## config.mk

```make
export PLATFORM = ihp-sg13g2
export DESIGN_NAME = lfsr_rng_arbiter
export DESIGN_NICKNAME = d
export VERILOG_FILES = /design/src/rtl/lfsr_rng_arbiter.sv
export SDC_FILE = /design/constraint.sdc
export NUM_CORES = 1
export LEC_CHECK = 0
export ABC_AREA = 1
export BUFFER_PORTS_ARGS = -buffer_cell sg13g2_buf_2
export CORE_MARGIN = 20
export CORE_UTILIZATION = 45
export CTS_BUF_LIST = sg13g2_buf_4 sg13g2_buf_8
export DETAILED_ROUTE_END_ITERATION = 6
export GPL_TIMING_DRIVEN = 0
export PLACE_DENSITY = 0.78
export SETUP_SLACK_MARGIN = 0.15
export SLEW_MARGIN = 20
export SYNTH_ARGS = -nofsm -noshare
export SYNTH_HDL_FRONTEND = slang
export SYNTH_SLANG_ARGS = --single-unit
```

## constraint.sdc

```tcl
create_clock -name clk_i -period 1.23 [get_ports clk_i]
set_input_delay 0.3075 -clock clk_i [delete_from_list [all_inputs] [get_ports clk_i]]
set_output_delay 0.3075 -clock clk_i [all_outputs]
set_load 0.005 [all_outputs]
```

## src/rtl/lfsr_rng_arbiter.sv

```systemverilog
// Round-robin arbiter sharing one 8-bit Fibonacci LFSR among NUM_REQ requesters.
// Optional reseed port pair enabled by defining LFSR_RESEED_EN.
module lfsr_rng_arbiter #(
  parameter int         NUM_REQ = 4,
  parameter logic [7:0] SEED    = 8'd42,
  parameter int         STEPS   = 8
) (
  input  logic               clk_i,
  input  logic               rst_i,
  input  logic [NUM_REQ-1:0] req_i,
  output logic [NUM_REQ-1:0] gnt_o,
  output logic [7:0]         rnd_o,
  output logic               valid_o,
  input  logic               ack_i,
  output logic               busy_o
`ifdef LFSR_RESEED_EN
  ,
  input  logic [7:0]         seed_i,
  input  logic               seed_we_i
`endif
);

  localparam int         PW        = (NUM_REQ > 1) ? $clog2(NUM_REQ) : 1;
  localparam logic [7:0] SEED_INIT = (SEED == 8'd0) ? 8'h01 : SEED;
  localparam logic [7:0] CNT_INIT  = 8'(STEPS - 1);
  localparam logic [PW-1:0] LAST   = PW'(NUM_REQ - 1);

  typedef enum logic [1:0] {
    IDLE    = 2'd0,
    STEP    = 2'd1,
    DELIVER = 2'd2
  } state_t;

  function automatic logic [7:0] lfsr_next(input logic [7:0] v);
    return {v[6:0], v[7] ^ v[5] ^ v[4] ^ v[3]};
  endfunction

`ifdef LFSR_RESEED_EN
  // An all-zero seed would lock the LFSR, so it is replaced by 8'h01.
  function automatic logic [7:0] seed_fix(input logic [7:0] v);
    return (v == 8'd0) ? 8'h01 : v;
  endfunction
`endif

  state_t               state_r;
  logic [7:0]           lfsr_r;
  logic [7:0]           cnt_r;
  logic [NUM_REQ-1:0]   gnt_r;
  logic [PW-1:0]        win_r;
  logic [PW-1:0]        ptr_r;
  logic                 valid_r;
  logic                 busy_r;

  logic                 any_req_s;
  logic [PW-1:0]        win_s;
  logic [PW-1:0]        idx_s;
  logic                 hit_s;

  // Round-robin pick: first requesting index at or after ptr_r, wrapping.
  always_comb begin
    any_req_s = 1'b0;
    win_s     = '0;
    idx_s     = '0;
    hit_s     = 1'b0;
    for (int k = 0; k < NUM_REQ; k++) begin
      idx_s     = PW'((int'(ptr_r) + k) % NUM_REQ);
      hit_s     = !any_req_s && req_i[idx_s];
      win_s     = hit_s ? idx_s : win_s;
      any_req_s = any_req_s | hit_s;
    end
  end

  // Draw sequencer: grant, advance the LFSR STEPS times, then hold until ack.
  always_ff @(posedge clk_i) begin
    if (rst_i) begin
      state_r <= IDLE;
      lfsr_r  <= SEED_INIT;
      cnt_r   <= 8'd0;
      gnt_r   <= '0;
      win_r   <= '0;
      ptr_r   <= '0;
      valid_r <= 1'b0;
      busy_r  <= 1'b0;
    end else begin
      case (state_r)
        IDLE: begin
`ifdef LFSR_RESEED_EN
          if (seed_we_i) begin
            lfsr_r <= seed_fix(seed_i);
          end
`endif
          if (any_req_s) begin
            state_r <= STEP;
            gnt_r   <= {{(NUM_REQ-1){1'b0}}, 1'b1} << win_s;
            win_r   <= win_s;
            cnt_r   <= CNT_INIT;
            busy_r  <= 1'b1;
          end
        end
        STEP: begin
          lfsr_r <= lfsr_next(lfsr_r);
          if (cnt_r == 8'd0) begin
            state_r <= DELIVER;
            valid_r <= 1'b1;
          end else begin
            cnt_r <= cnt_r - 8'd1;
          end
        end
        DELIVER: begin
          if (ack_i) begin
            state_r <= IDLE;
            gnt_r   <= '0;
            valid_r <= 1'b0;
            busy_r  <= 1'b0;
            ptr_r   <= (win_r == LAST) ? '0 : win_r + PW'(1);
          end
        end
        default: begin
          state_r <= IDLE;
          gnt_r   <= '0;
          valid_r <= 1'b0;
          busy_r  <= 1'b0;
        end
      endcase
    end
  end

  assign gnt_o   = gnt_r;
  assign rnd_o   = lfsr_r;
  assign valid_o = valid_r;
  assign busy_o  = busy_r;

endmodule

```

==> impl_metrics.json <==
{
  "finalHoldViolCount": 0,
  "synth.distinct_cells": 23,
  "drc": 0,
  "hold_end": "cnt_r[7]$_SDFFE_PP0P_",
  "final_common_cell": "buf_1",
  "rrSetupSlack_ns": -0.01,
  "die_x_um": 119,
  "drv_fanout": 0,
  "min_period_over_period_pct": 101,
  "vias": 1456,
  "leakagePower_nw": 155,
  "power_density_nw_per_um2": 741,
  "critPathLaunch": "ptr_r[0]$_SDFFE_PP0P_",
  "worst-path-buf-inv": 7,
  "path_common_cell": "nand2_2",
  "synthTopCellsByArea": "dfrbpq_1 49%, nand2_1 10%, a21oi_1 9.1%",
  "routed_via_density": 5.18,
  "critPathSlowestCell": "dfrbpq_2",
  "worstSetupPathType": "flip-flop to flip-flop",
  "fin_util_pct": 62.3,
  "grt_antenna_before_repair": 0,
  "netlist.top_cell.by_area": "dfrbpq_1",
  "max_stage_delay_ns": 0.19,
  "cts.path.max_buffers": 2,
  "fin_crit_ns": 1.24,
  "core-area_um2": 5910,
  "num-fill-cells": 331,
  "hold_depth": 2,
  "dp_worst_setup_slack_ns": -0.285,
  "wl_um": 5060,
  "grt_usage_pct": 5.03,
  "htreeDepth": 2,
  "drive_gt1_share_pct": 26.3,
  "final_cell_mix": "30 x buf_1, 29 x nand2_1, 28 x tiehi, 25 x a21oi_1, 24 x buf_2",
  "grt.overflow.total": 0,
  "cts_sinks": 28,
  "dp_hpwl_um": 3550,
  "clock_latency_ns": 0.19,
  "cts_tree": "done",
  "start_util_pct": 47.0,
  "cp_max_fo": 8,
  "die-area_um2": 14100,
  "status": "complete, but fails checks",
  "r2r_cells": 14,
  "max_slew.worst_pin.slew_ns": 0.191,
  "grt_first_pass_wirelength_um": 8090,
  "rsz0062_at_grt": "true",
  "firstDrtPassIters": 4,
  "fin_nets": 290,
  "ant_nets": 0,
  "worst_setup_path_start_kind": "flip-flop",
  "synth_top_area_share_pct": 49.4,
  "critPathTopFamily": "buffers and inverters",
  "diodes": 0,
  "hold_buffers": 0,
  "worstPathCellList": "buf_4, buf_8, nand2_2, nand2_2, nor2_2, nand3_1, buf_1, buf_1, nand2_2, buf_8, buf_16, inv_2, o21ai_1, nor2_1",
  "grt_max_degree": 9,
  "yosysSeqAreaShare_pct": 49.4,
  "netlist_instances": 195,
  "arrival_ns": 1.32,
  "rows": 20,
  "p_total_mw": 2.73,
  "endpoint_kind": "flip-flop",
  "crit_required_ns": 1.31,
  "port_buffers": 19,
  "syn_area_um2": 2780,
  "r2r-end": "win_r[1]$_SDFFE_PP0P_",
  "synth-seq-cells": 28,
  "slew_headroom_pct": 92.4,
  "cts_buffers": 5,
  "ys_warn_count": 1,
  "setup_viol": 2,
  "clock-root-buffer": "buf_4",
  "wl_per_cell_um": 18.0,
  "violations": "negative setup slack",
  "rr_startpoint": "ptr_r[0]$_SDFFE_PP0P_",
  "timing.fmax_mhz": 804,
  "peakVddDrop_mv": 5.17,
  "area_growth_pct": 32.7,
  "hp-class": "flip-flop to flip-flop",
  "place_congestion": 0.470,
  "finalWorstSetupSlack_ns": -0.0139,
  "ios": 21,
  "grt_pass1_vias": 1407,
  "die_h_um": 119,
  "synth.avg_cell_area_um2": 14.2,
  "maxCapViolCount": 0,
  "clk_pin_slew_ns": 0.05,
  "clock_skew_ns": 0.00414,
  "drtIter0Drc": 57,
  "finalMaxSlewViolations": 0,
  "tap_cells": 0,
  "hp-start": "cnt_r[7]$_SDFFE_PP0P_"
}
[sequential cells by signal, summed over array words and instances (netlist names)]
name,cells
valid_o,1
gnt_o,4
ptr_r,2
rnd_o,8
busy_o,1
win_r,2
cnt_r,8
state_r,2
[worst max-delay path by stage]
stage,to,slack (ns),cells past startpoint
final,win_r[1]$_SDFFE_PP0P_,-0.01,14
after global routing,gnt_o[3]$_SDFFE_PP0P_,-0.11,11
after CTS,gnt_o[3]$_SDFFE_PP0P_,-0.003,12
after detailed placement,win_r[1]$_SDFFE_PP0P_,-0.29,12
after global placement,gnt_o[1]$_SDFFE_PP0P_,-0.02,9
after floorplan,cnt_r[2]$_SDFFE_PP0P_,0.16,8
[timing repair]
item                       in CTS  in global routing
setup buffers                  22                  6
pin swaps                      26                 16
setup endpoints to repair      25                 25
gates resized for setup        35                 15
[synth_stat cells, drive strengths merged]
cell	n
nand3b	1
a21oi	28
a21o	1
dfrbpq	28
nand2	43
nand4	1
nor3	3
tiehi	1
nor2	11
o21ai	18
nor2b	2
xor2	2
and2	2
inv	24
xnor2	6
buf	7
nand3	13
nand2b	4
[per-stage QoR]
step,cell area (µm²),hold WS (ns),instances,setup TNS (ns)
after global placement,3150,0.267,241,-0.0499
after global routing,3690,0.299,281,-1.06
after floorplan,2980,0.254,222,0
final,3690,0.279,281,-0.0215
after CTS,3590,0.281,275,-0.00265
after detailed placement,3200,0.265,248,-2.88
[cell type report]
class	instances	area (µm²)	area share, %
tie	28	203	5.51
timing repair buffer	54	517	14.0
clock buffer	5	72.6	1.97
buffer	7	78.0	2.12
inverter	24	138	3.74
sequential	28	1380	37.5
multi-input combinational	135	1300	35.2
[routing by layer]
| layer | wire length [µm] | vias to the layer above | GRT usage (%) |
|---|---|---|---|
| Metal1 | - | 803 | - |
| Metal2 | 3010 | 616 | 13.6 |
| Metal3 | 1830 | 34 | 7.39 |
| Metal4 | 196 | 3 | 0 |
| Metal5 | 29 | - | 0 |
[tightest hold or removal path, cell delays in order, from the launching register on]
cell,delay (ns)
dfrbpq_1,0.19
nand2_1,0.04
a21oi_1,0.03
[power by group]
part	switching (mW)	internal [mW]
combinational	0.441	0.422
sequential	0.0789	1.46
clock	0.182	0.151
[kinds of logic (layout without fill, tap and decap cells)]
kind of cell | Yosys count | in the layout | synth area share [%]
and+or+nand+nor | 80 | 80 | 23.6
AOI/OAI and AO/OA | 47 | 47 | 15.5
buffers and inverters | 31 | 90 | 7.12
DFF | 28 | 28 | 49.4
xor gates and xnor gates | 8 | 8 | 4.18
other | 1 | 28 | 0.261
Power figures use the tool's default switching activity.
